[src/rtl/mem_bus_arbiter_if.sv]
// mem_bus_arbiter_if: fetch port, data port and external bus signals of mem_bus_arbiter
interface mem_bus_arbiter_if;
  logic        if_req;
  logic [31:0] if_addr;
  logic        if_gnt;
  logic        if_rvalid;
  logic [31:0] if_rdata;
  logic        if_err;
  logic        dm_req;
  logic [1:0]  dm_op;
  logic [31:0] dm_addr;
  logic [31:0] dm_wdata;
  logic [3:0]  dm_wrstb;
  logic        dm_gnt;
  logic        dm_rvalid;
  logic [31:0] dm_rdata;
  logic        dm_err;
  logic        bus_req;
  logic        bus_we;
  logic [31:0] bus_addr;
  logic [31:0] bus_wdata;
  logic [3:0]  bus_wrstb;
  logic        bus_ack;
  logic [31:0] bus_rdata;
  modport master (
    input  if_req, if_addr, dm_req, dm_op, dm_addr, dm_wdata, dm_wrstb, bus_ack, bus_rdata,
    output if_gnt, if_rvalid, if_rdata, if_err, dm_gnt, dm_rvalid, dm_rdata, dm_err,
           bus_req, bus_we, bus_addr, bus_wdata, bus_wrstb
  );
  modport slave (
    output if_req, if_addr, dm_req, dm_op, dm_addr, dm_wdata, dm_wrstb, bus_ack, bus_rdata,
    input  if_gnt, if_rvalid, if_rdata, if_err, dm_gnt, dm_rvalid, dm_rdata, dm_err,
           bus_req, bus_we, bus_addr, bus_wdata, bus_wrstb
  );
endinterface

[src/rtl/mem_bus_arbiter.sv]
// mem_bus_arbiter: shares one 32-bit memory bus between fetch and data ports, data first with starvation bound; MEM_ARB_TIMEOUT_EN adds a bus timeout abort
module mem_bus_arbiter #(
  parameter int STARVE_LIMIT   = 4,
  parameter int TIMEOUT_CYCLES = 255
) (
  input logic               clk,
  input logic               rst_n,
  mem_bus_arbiter_if.master arb
);
  typedef enum logic [1:0] {IDLE, BUSY_IF, BUSY_DM} state_e;
  localparam logic [1:0] OP_LOAD    = 2'b01;
  localparam logic [1:0] OP_STORE   = 2'b10;
  localparam logic [3:0] STARVE_MAX = 4'(STARVE_LIMIT);
  state_e      r_state, w_state;
  logic [3:0]  r_starve;
  logic        w_dm_valid, w_if_win, w_dm_win, w_if_gnt, w_dm_gnt, w_done, w_tmo;
  logic        r_bus_req, r_bus_we;
  logic [31:0] r_bus_addr, r_bus_wdata;
  logic [3:0]  r_bus_wrstb;
  logic        r_if_rvalid, r_dm_rvalid, r_if_err, r_dm_err;
  logic [31:0] r_if_rdata, r_dm_rdata;
  assign w_dm_valid = arb.dm_req && (arb.dm_op == OP_LOAD || arb.dm_op == OP_STORE);
  assign w_if_win   = arb.if_req && (!w_dm_valid || r_starve == STARVE_MAX);
  assign w_dm_win   = w_dm_valid && !w_if_win;
`ifdef MEM_ARB_TIMEOUT_EN
  localparam logic [7:0] TMO_LAST = 8'(TIMEOUT_CYCLES - 1);
  logic [7:0] r_tmo;
  assign w_tmo = r_state != IDLE && !arb.bus_ack && r_tmo == TMO_LAST;
  // count busy cycles without ack, restarting on every grant
  always_ff @(posedge clk or negedge rst_n)
    if (!rst_n) r_tmo <= '0;
    else if (w_if_gnt || w_dm_gnt) r_tmo <= '0;
    else if (r_state != IDLE && !arb.bus_ack) r_tmo <= r_tmo + 8'd1;
`else
  logic w_unused_tmo;
  assign w_unused_tmo = TIMEOUT_CYCLES == 0;
  assign w_tmo        = 1'b0;
`endif
  // grant decision while idle, completion (ack or abort) while busy
  always_comb begin
    w_state  = r_state;
    w_if_gnt = 1'b0;
    w_dm_gnt = 1'b0;
    w_done   = 1'b0;
    if (r_state == IDLE) begin
      w_if_gnt = w_if_win;
      w_dm_gnt = w_dm_win;
      w_state  = w_if_win ? BUSY_IF : w_dm_win ? BUSY_DM : IDLE;
    end else begin
      w_done  = arb.bus_ack || w_tmo;
      w_state = w_done ? IDLE : r_state;
    end
  end
  // state register
  always_ff @(posedge clk or negedge rst_n)
    if (!rst_n) r_state <= IDLE;
    else r_state <= w_state;
  // consecutive data grants while a fetch waits; cleared by a fetch grant or an idle cycle with no fetch
  always_ff @(posedge clk or negedge rst_n)
    if (!rst_n) r_starve <= '0;
    else if (r_state == IDLE)
      r_starve <= (w_if_gnt || !arb.if_req) ? '0 :
                  (w_dm_gnt && r_starve != STARVE_MAX) ? r_starve + 4'd1 : r_starve;
  // bus cycle registers, captured at grant and held until completion
  always_ff @(posedge clk or negedge rst_n)
    if (!rst_n) begin
      r_bus_req   <= 1'b0;
      r_bus_we    <= 1'b0;
      r_bus_addr  <= '0;
      r_bus_wdata <= '0;
      r_bus_wrstb <= '0;
    end else begin
      r_bus_req <= w_state != IDLE;
      if (w_if_gnt) begin
        r_bus_we    <= 1'b0;
        r_bus_addr  <= arb.if_addr;
        r_bus_wdata <= '0;
        r_bus_wrstb <= '0;
      end else if (w_dm_gnt) begin
        r_bus_we    <= arb.dm_op == OP_STORE;
        r_bus_addr  <= arb.dm_addr;
        r_bus_wdata <= arb.dm_op == OP_STORE ? arb.dm_wdata : '0;
        r_bus_wrstb <= arb.dm_op == OP_STORE ? arb.dm_wrstb : '0;
      end
    end
  // one-cycle response to the owner; rdata is zero except on an acked read
  always_ff @(posedge clk or negedge rst_n)
    if (!rst_n) begin
      r_if_rvalid <= 1'b0;
      r_dm_rvalid <= 1'b0;
      r_if_err    <= 1'b0;
      r_dm_err    <= 1'b0;
      r_if_rdata  <= '0;
      r_dm_rdata  <= '0;
    end else begin
      r_if_rvalid <= w_done && r_state == BUSY_IF;
      r_dm_rvalid <= w_done && r_state == BUSY_DM;
      r_if_err    <= w_tmo && r_state == BUSY_IF;
      r_dm_err    <= w_tmo && r_state == BUSY_DM;
      r_if_rdata  <= (arb.bus_ack && r_state == BUSY_IF) ? arb.bus_rdata : '0;
      r_dm_rdata  <= (arb.bus_ack && r_state == BUSY_DM && !r_bus_we) ? arb.bus_rdata : '0;
    end
  assign arb.if_gnt    = w_if_gnt;
  assign arb.dm_gnt    = w_dm_gnt;
  assign arb.if_rvalid = r_if_rvalid;
  assign arb.if_rdata  = r_if_rdata;
  assign arb.if_err    = r_if_err;
  assign arb.dm_rvalid = r_dm_rvalid;
  assign arb.dm_rdata  = r_dm_rdata;
  assign arb.dm_err    = r_dm_err;
  assign arb.bus_req   = r_bus_req;
  assign arb.bus_we    = r_bus_we;
  assign arb.bus_addr  = r_bus_addr;
  assign arb.bus_wdata = r_bus_wdata;
  assign arb.bus_wrstb = r_bus_wrstb;
endmodule

[src/flat_wrapper.sv]
// flat-port wrapper written by rule: the top's interface ports become plain ports
module mem_bus_arbiter_flat 
#(
  parameter int STARVE_LIMIT   = 4,
  parameter int TIMEOUT_CYCLES = 255
)
  (clk, rst_n, arb_if_req, arb_if_addr, arb_dm_req, arb_dm_op, arb_dm_addr, arb_dm_wdata, arb_dm_wrstb, arb_bus_ack, arb_bus_rdata, arb_if_gnt, arb_if_rvalid, arb_if_rdata, arb_if_err, arb_dm_gnt, arb_dm_rvalid, arb_dm_rdata, arb_dm_err, arb_bus_req, arb_bus_we, arb_bus_addr, arb_bus_wdata, arb_bus_wrstb);
  mem_bus_arbiter_if arb_i ();
  input logic clk;
  input logic rst_n;
  input wire logic [$bits(arb_i.if_req)-1:0] arb_if_req;
  input wire logic [$bits(arb_i.if_addr)-1:0] arb_if_addr;
  input wire logic [$bits(arb_i.dm_req)-1:0] arb_dm_req;
  input wire logic [$bits(arb_i.dm_op)-1:0] arb_dm_op;
  input wire logic [$bits(arb_i.dm_addr)-1:0] arb_dm_addr;
  input wire logic [$bits(arb_i.dm_wdata)-1:0] arb_dm_wdata;
  input wire logic [$bits(arb_i.dm_wrstb)-1:0] arb_dm_wrstb;
  input wire logic [$bits(arb_i.bus_ack)-1:0] arb_bus_ack;
  input wire logic [$bits(arb_i.bus_rdata)-1:0] arb_bus_rdata;
  output wire logic [$bits(arb_i.if_gnt)-1:0] arb_if_gnt;
  output wire logic [$bits(arb_i.if_rvalid)-1:0] arb_if_rvalid;
  output wire logic [$bits(arb_i.if_rdata)-1:0] arb_if_rdata;
  output wire logic [$bits(arb_i.if_err)-1:0] arb_if_err;
  output wire logic [$bits(arb_i.dm_gnt)-1:0] arb_dm_gnt;
  output wire logic [$bits(arb_i.dm_rvalid)-1:0] arb_dm_rvalid;
  output wire logic [$bits(arb_i.dm_rdata)-1:0] arb_dm_rdata;
  output wire logic [$bits(arb_i.dm_err)-1:0] arb_dm_err;
  output wire logic [$bits(arb_i.bus_req)-1:0] arb_bus_req;
  output wire logic [$bits(arb_i.bus_we)-1:0] arb_bus_we;
  output wire logic [$bits(arb_i.bus_addr)-1:0] arb_bus_addr;
  output wire logic [$bits(arb_i.bus_wdata)-1:0] arb_bus_wdata;
  output wire logic [$bits(arb_i.bus_wrstb)-1:0] arb_bus_wrstb;
  assign arb_i.if_req = arb_if_req;
  assign arb_i.if_addr = arb_if_addr;
  assign arb_i.dm_req = arb_dm_req;
  assign arb_i.dm_op = arb_dm_op;
  assign arb_i.dm_addr = arb_dm_addr;
  assign arb_i.dm_wdata = arb_dm_wdata;
  assign arb_i.dm_wrstb = arb_dm_wrstb;
  assign arb_i.bus_ack = arb_bus_ack;
  assign arb_i.bus_rdata = arb_bus_rdata;
  assign arb_if_gnt = arb_i.if_gnt;
  assign arb_if_rvalid = arb_i.if_rvalid;
  assign arb_if_rdata = arb_i.if_rdata;
  assign arb_if_err = arb_i.if_err;
  assign arb_dm_gnt = arb_i.dm_gnt;
  assign arb_dm_rvalid = arb_i.dm_rvalid;
  assign arb_dm_rdata = arb_i.dm_rdata;
  assign arb_dm_err = arb_i.dm_err;
  assign arb_bus_req = arb_i.bus_req;
  assign arb_bus_we = arb_i.bus_we;
  assign arb_bus_addr = arb_i.bus_addr;
  assign arb_bus_wdata = arb_i.bus_wdata;
  assign arb_bus_wrstb = arb_i.bus_wrstb;
  mem_bus_arbiter #(.STARVE_LIMIT(STARVE_LIMIT), .TIMEOUT_CYCLES(TIMEOUT_CYCLES)) u_core (.clk(clk), .rst_n(rst_n), .arb(arb_i));
endmodule
[config.mk]
export PLATFORM = asap7
export DESIGN_NAME = mem_bus_arbiter_flat
export DESIGN_NICKNAME = d
export VERILOG_FILES = /design/src/rtl/mem_bus_arbiter_if.sv /design/src/rtl/mem_bus_arbiter.sv /design/src/flat_wrapper.sv
export SDC_FILE = /design/constraint.sdc
export NUM_CORES = 1
export LEC_CHECK = 0
export ABC_CLOCK_PERIOD_IN_PS = 760
export BUFFER_PORTS_ARGS = -buffer_cell BUFx2_ASAP7_75t_R
export CAP_MARGIN = 20
export CORE_MARGIN = 1
export CORE_UTILIZATION = 40
export CORNER = TC
export CTS_BUF_LIST = BUFx16f_ASAP7_75t_R
export DETAILED_ROUTE_END_ITERATION = 8
export HOLD_SLACK_MARGIN = 3.0
export PLACE_DENSITY = 0.74
export SLEW_MARGIN = 20
export SYNTH_ARGS = -nofsm -noshare
export SYNTH_HDL_FRONTEND = slang
export SYNTH_SLANG_ARGS = --single-unit
[constraint.sdc]
# times in ps, capacitances in fF
create_clock -name clk -period 760 [get_ports clk]
set_clock_uncertainty 20 [all_clocks]
set_input_delay 38 -clock clk [delete_from_list [all_inputs] [get_ports clk]]
set_output_delay 38 -clock clk [all_outputs]
set_load 2 [all_outputs]
Word level (Yosys, flattened, before mapping)

Index checks and enable logic that the tools add are counted.

Bits of input ports: 139
Word-level logic and storage cells: 60
Bits in registers: 142
Output and inout port bits: 140

Reduce and logical (&&, ||, !) cells: 21
$add $sub $neg: 1
Mux-type cells: 21
Equal/unequal tests: 6

Operators with widths:

| kind                                                                     | count |
|---|---|
| 32-bit 2-to-1 mux                                                        | 7 |
| 4-bit 2-to-1 mux                                                         | 5 |
| 1-bit logical AND                                                        | 9 |
| 2-bit 2-to-1 mux                                                         | 4 |
| 2-bit nonzero test                                                       | 3 |
| 1-bit 2-to-1 mux                                                         | 5 |
| 4-bit by 1-bit adder with 4-bit output (second input constant)           | 1 |
| 2-bit by 1-bit == test with 1-bit output (second input constant)         | 2 |
| 2-bit == test (second input constant)                                    | 2 |
| 4-bit by 3-bit == test with 1-bit output (second input constant)         | 1 |
| 1-bit logical NOT                                                        | 4 |
| 4-bit by 3-bit inequality test with 1-bit output (second input constant) | 1 |
| 1-bit logical OR                                                         | 3 |
| 2-bit logical NOT                                                        | 1 |
| 2-bit AND reduction                                                      | 1 |

Depth between registers and ports, before layout

Depth in word-level cells: 12
Mapped depth: 6
Gate-level depth less buffers: 4

Worst setup path before layout

OpenSTA, ideal clock, no wires.

Kind: flip-flop to flip-flop
Start point: register u_core.r_state[0]
End point: register u_core.r_starve[1]
Buffers on the path: 2
Clock period less this slack: 266.1 ps
Arrival: 225.6 ps
Setup slack: 493.9 ps
Setup time: 20.5 ps
Cell stages (with the launch flop): 6
Data required time: 719.5 ps
Cell sequence: DFFASRHQNx1 -> NAND2x2 -> BUFx3 -> BUFx2 -> AO31x2 -> AND3x1

Longest elaborated chain between the ends: 5
Elaborated cells on any way between the ends: 8
Classes of those cells: 3 x mux; 5 x reduce/logical

Ends and longest elaborated chain:

| item                                                         | line                                         | source |
|---|---|---|
| start, declared                                              | mem_bus_arbiter.sv:14                        | `state_e r_state, w_state;` |
| start signal, assigned                                       | mem_bus_arbiter.sv:57                        | `else r_state <= w_state;` |
| 2-bit logical NOT *                                          | mem_bus_arbiter.sv:45, mem_bus_arbiter.sv:61 |  |
| 1-bit 2-to-1 mux                                             | mem_bus_arbiter.sv:45                        | `if (r_state == IDLE) begin` |
| 1-bit logical AND / 1-bit logical OR (equally long branches) | mem_bus_arbiter.sv:63, mem_bus_arbiter.sv:62 |  |
| 2-bit nonzero test (no source line)                          | -                                            |  |
| 2-bit AND reduction (no source line)                         | -                                            |  |
| end signal, assigned                                         | mem_bus_arbiter.sv:62                        | `r_starve <= (w_if_gnt \|\| !arb.if_req) ? '0 :` |
| end, declared                                                | mem_bus_arbiter.sv:15                        | `logic [3:0] r_starve;` |

Mark *: on every way between the ends. The rest lies on a longest branch, timed or not.
A chain may end at the register's enable or synchronous reset.

Worst setup path in the final report

Start point: register u_core.r_starve[2]
End point: output arb_dm_gnt

Longest elaborated chain between the ends: 6

Ends and longest elaborated chain:

| item                                     | line                  | source |
|---|---|---|
| 4-bit by 3-bit == test with 1-bit output | mem_bus_arbiter.sv:23 | `assign w_if_win = arb.if_req && (!w_dm_valid \|\| r_starve == STARVE_MAX);` |
| 1-bit logical OR                         | mem_bus_arbiter.sv:23 |  |
| 1-bit logical AND                        | mem_bus_arbiter.sv:23 |  |
| 1-bit logical NOT                        | mem_bus_arbiter.sv:24 | `assign w_dm_win = w_dm_valid && !w_if_win;` |
| 1-bit logical AND                        | mem_bus_arbiter.sv:24 |  |
| 1-bit 2-to-1 mux                         | mem_bus_arbiter.sv:45 |  |
| end, declared                            | flat_wrapper.sv:24    | `output wire logic [$bits(arb_i.dm_gnt)-1:0] arb_dm_gnt;` |

No other way between the ends.

==> metrics.cfg <==
[min_path]
min_to=u_core.arb.bus_req
whs_path_depth=4
hold_class=in -> reg
worstHoldStart=arb_bus_ack

[setup_path]
timing.rr.start=u_core.r_starve[2]
crit_required_ps=702
critPathBufInv=2
r2r_slack_ps=366
worstSetupEndpointType=output pin
start_kind=register
path_cells=INVx1 > AND5x2 > NOR3x2 > BUFx2
crit_path_max_fanout=39
rr_worst_depth=5
crit_path_max_incr_delay_ps=93
crit_type=reg -> out
cp.arrival_ps=398
worst_path_max_delay_cell=NOR3x2
r2r_end=u_core.arb.bus_we
cpLargestDelayFamily=simple AND/OR/NAND/NOR gates

[layout]
drive_gt1_share_pct=49.6
stdcell_area_um2=136
n_antenna_cell=0
area_delta_synth_final_pct=50.2
nNetsFinal=1275

[global_routing]
grt_pass1_vias=7476
grt_first_pass_wirelength_um=3550
grtUsageTotal_pct=9.60
overflow=0
grt_max_degree=102

[yosys]
syn_area_um2=90.6
synth_cell_types=27
ys_ff_latch=142
synthCells=592
yosysWarnings=1
synth-seq-area-share_pct=59.4
syn_avg_cell_area_um2=0.153

[clock_tree]
clock-sinks=142
cts-resized-gates=0
path_clk_slew_ps=13
cts-buffers-inserted=17
hold_buffers=141
root_buffer=BUFx16f
clk_path_buf_depth=2
worstSkewPairLatency_ps=60
cts_tree=built
clock_tree.htree_level_count=4
post-cts-setup-buffers=0

[route]
dr.pass1.iters=3
num_vias=7646
vias_per_cell=6.07
postRouteAntennaNets=0
drt_iter0_markers=132
drc=0
wl_per_cell_um=1.86
wl_um=2350

[timing]
finalSetupViolCount=0
timing.fmax_mhz=2190
rsz0062_at_grt=false
finalMaxSlewViolations=0
max_slew_margin_pct=23.0
setup_tns_ps=0
tightestPinTransition_ps=246
min_period_over_period_pct=60.0
hold_violations=0
period_minus_slack_ps=456

[die]
die_y_um=17.0
rows=55
fp.dieW_um=17.0
coreArea_um2=223
pin_count=279
dieArea_um2=291
start_util_pct=40.6

[place]
io_buffers=276
placed_cell_area_um2=116
dp_hpwl_um=1560
place_congestion=0.552

[pwr]
total_power_w=0.000768
cellPowerDensity_mw_per_mm2=5640
p_leak_nw=99.8
ir_drop_mv=2.45

[run_status]
status=complete, no violations

[flow_run]
drv_cap=0

stage by stage:
stage               cells  utilization (%)  hold WS, ps  worst slack [ps]
finish               1259             61.0         6.98               304
global route         1259             61.0         6.50               291
CTS                  1250             60.3         5.50               305
detailed placement   1077             52.1         38.2               337
floorplan             734                -        -3.16               494
global placement     1077             52.1         37.9               343
power breakdown:
group | total (W) | internal, W | switching, W
Sequential | 0.000234 | 0.000219 | 0.0000153
Combinational | 0.000254 | 0.000124 | 0.000130
Clock | 0.000280 | 0.000165 | 0.000114
Total | 0.000768 | 0.000508 | 0.000260
worst register-to-register path: stages, from the launching register on:
cell	delay [ps]
DFFASRHQNx1	72
INVx1	18
AND5x2	91
NOR3x2	96
AO32x1	68
BUFx2	21
state kept, by name (all words and copies together), names as in the netlist:
register and flops:
u_core.arb.bus_wdata 32, u_core.arb.bus_addr 32, u_core.arb.if_rdata 32, u_core.r_state 2, u_core.arb.dm_rdata 32, u_core.arb.if_rvalid 1
u_core.arb.dm_rvalid 1, u_core.arb.bus_we 1, u_core.arb.bus_req 1, u_core.r_starve 4, u_core.arb.bus_wrstb 4
Yosys cell counts:
library cell  number  area [um2]
AO32x1            37        4.32
OR4x1             34        3.47
XOR2x1             1       0.175
AND5x2             1       0.292
AND2x2            37        3.24
AO31x2             1       0.233
INVx1            144        6.30
DFFASRHQNx1      142        53.8
OA21x2             1       0.102
NOR3x2             1       0.292
NAND2x2            3       0.437
NOR2x1             1      0.0875
TIEHIx1            1      0.0437
BUFx2             31        2.26
OR2x2             32        2.80
XNOR2x2            2       0.321
AND2x4             1       0.146
BUFx6f             8        1.17
TIELOx1            1      0.0437
BUFx12f            1       0.262
OA211x2           32        3.73
OR3x1              1      0.0875
BUFx3              4       0.350
AND3x1            36        3.15
AO21x1            35        3.06
OAI22x1            1       0.146
NAND2x1            3       0.262
worst max path at each step:
stage,startpoint,endpoint,slack [ps],cells after the start
after detailed placement,arb_dm_op[1],u_core.arb.bus_wdata[12],337,5
after CTS,u_core.r_state[0],arb_if_gnt,305,4
final,u_core.r_starve[2],arb_dm_gnt,304,4
after global placement,arb_dm_op[1],u_core.arb.bus_wrstb[1],343,5
after global routing,u_core.r_starve[2],arb_dm_gnt,291,4
after floorplan,u_core.r_state[0],u_core.r_starve[1],494,5
final cells by class:
type / instances / area, um2
Inverter: 144 / 6.30
Timing Repair Buffer: 427 / 32.2
Clock buffer: 17 / 5.45
Tie cell: 144 / 6.30
Tap cell: 110 / 3.21
Fill cell: 1120 / 86.9
Sequential cell: 142 / 53.8
Clock inverter: 15 / 2.42
Multi-Input combinational cell: 260 / 26.3
cell families (layout without fill, tap and decap cells):
logic type / after synthesis / after routing / share of synthesized area, %
other: 2 / 144 / 0.0966
buffers and inverters: 188 / 603 / 11.4
flip-flops: 142 / 142 / 59.4
XOR/XNOR: 3 / 3 / 0.547
AND/OR/NAND/NOR: 150 / 150 / 15.7
AO/OA/AOI/OAI: 107 / 107 / 12.8
cell usage in the layout, fill, tap and decap left out, types with 2 or more instances in the layout:
| cell type | netlist | final |
|---|---|---|
| BUFx24 | 0 | 2 |
| OR4x1 | 34 | 34 |
| BUFx2 | 31 | 419 |
| AND2x2 | 37 | 37 |
| NAND2x1 | 3 | 3 |
| AO21x1 | 35 | 35 |
| BUFx6f | 8 | 4 |
| CKINVDCx5p33 | 0 | 3 |
| INVx1 | 144 | 144 |
| NAND2x2 | 3 | 3 |
| OA211x2 | 32 | 32 |
| TIELOx1 | 1 | 2 |
| INVx4 | 0 | 2 |
| DFFASRHQNx1 | 142 | 142 |
| AO32x1 | 37 | 37 |
| OR2x2 | 32 | 32 |
| INVx5 | 0 | 2 |
| INVx2 | 0 | 2 |
| TIEHIx1 | 1 | 142 |
| AND3x1 | 36 | 36 |
| INVx6 | 0 | 4 |
| BUFx16f | 0 | 17 |
| XNOR2x2 | 2 | 2 |
metal layers:
metal / global-route usage (%) / vias to the layer above / part of all wire, % / wire [um]
M1: - / 2862 / - / -
M2: 19.4 / 3978 / 31 / 737
M3: 19.8 / 643 / 49 / 1150
M4: 4.75 / 163 / 14 / 323
M5: 3.31 / 0 / 5.9 / 139
M6: 0 / 0 / 0 / 0
M7: 0 / - / 0 / 0
(Power assumes the default switching activity.)
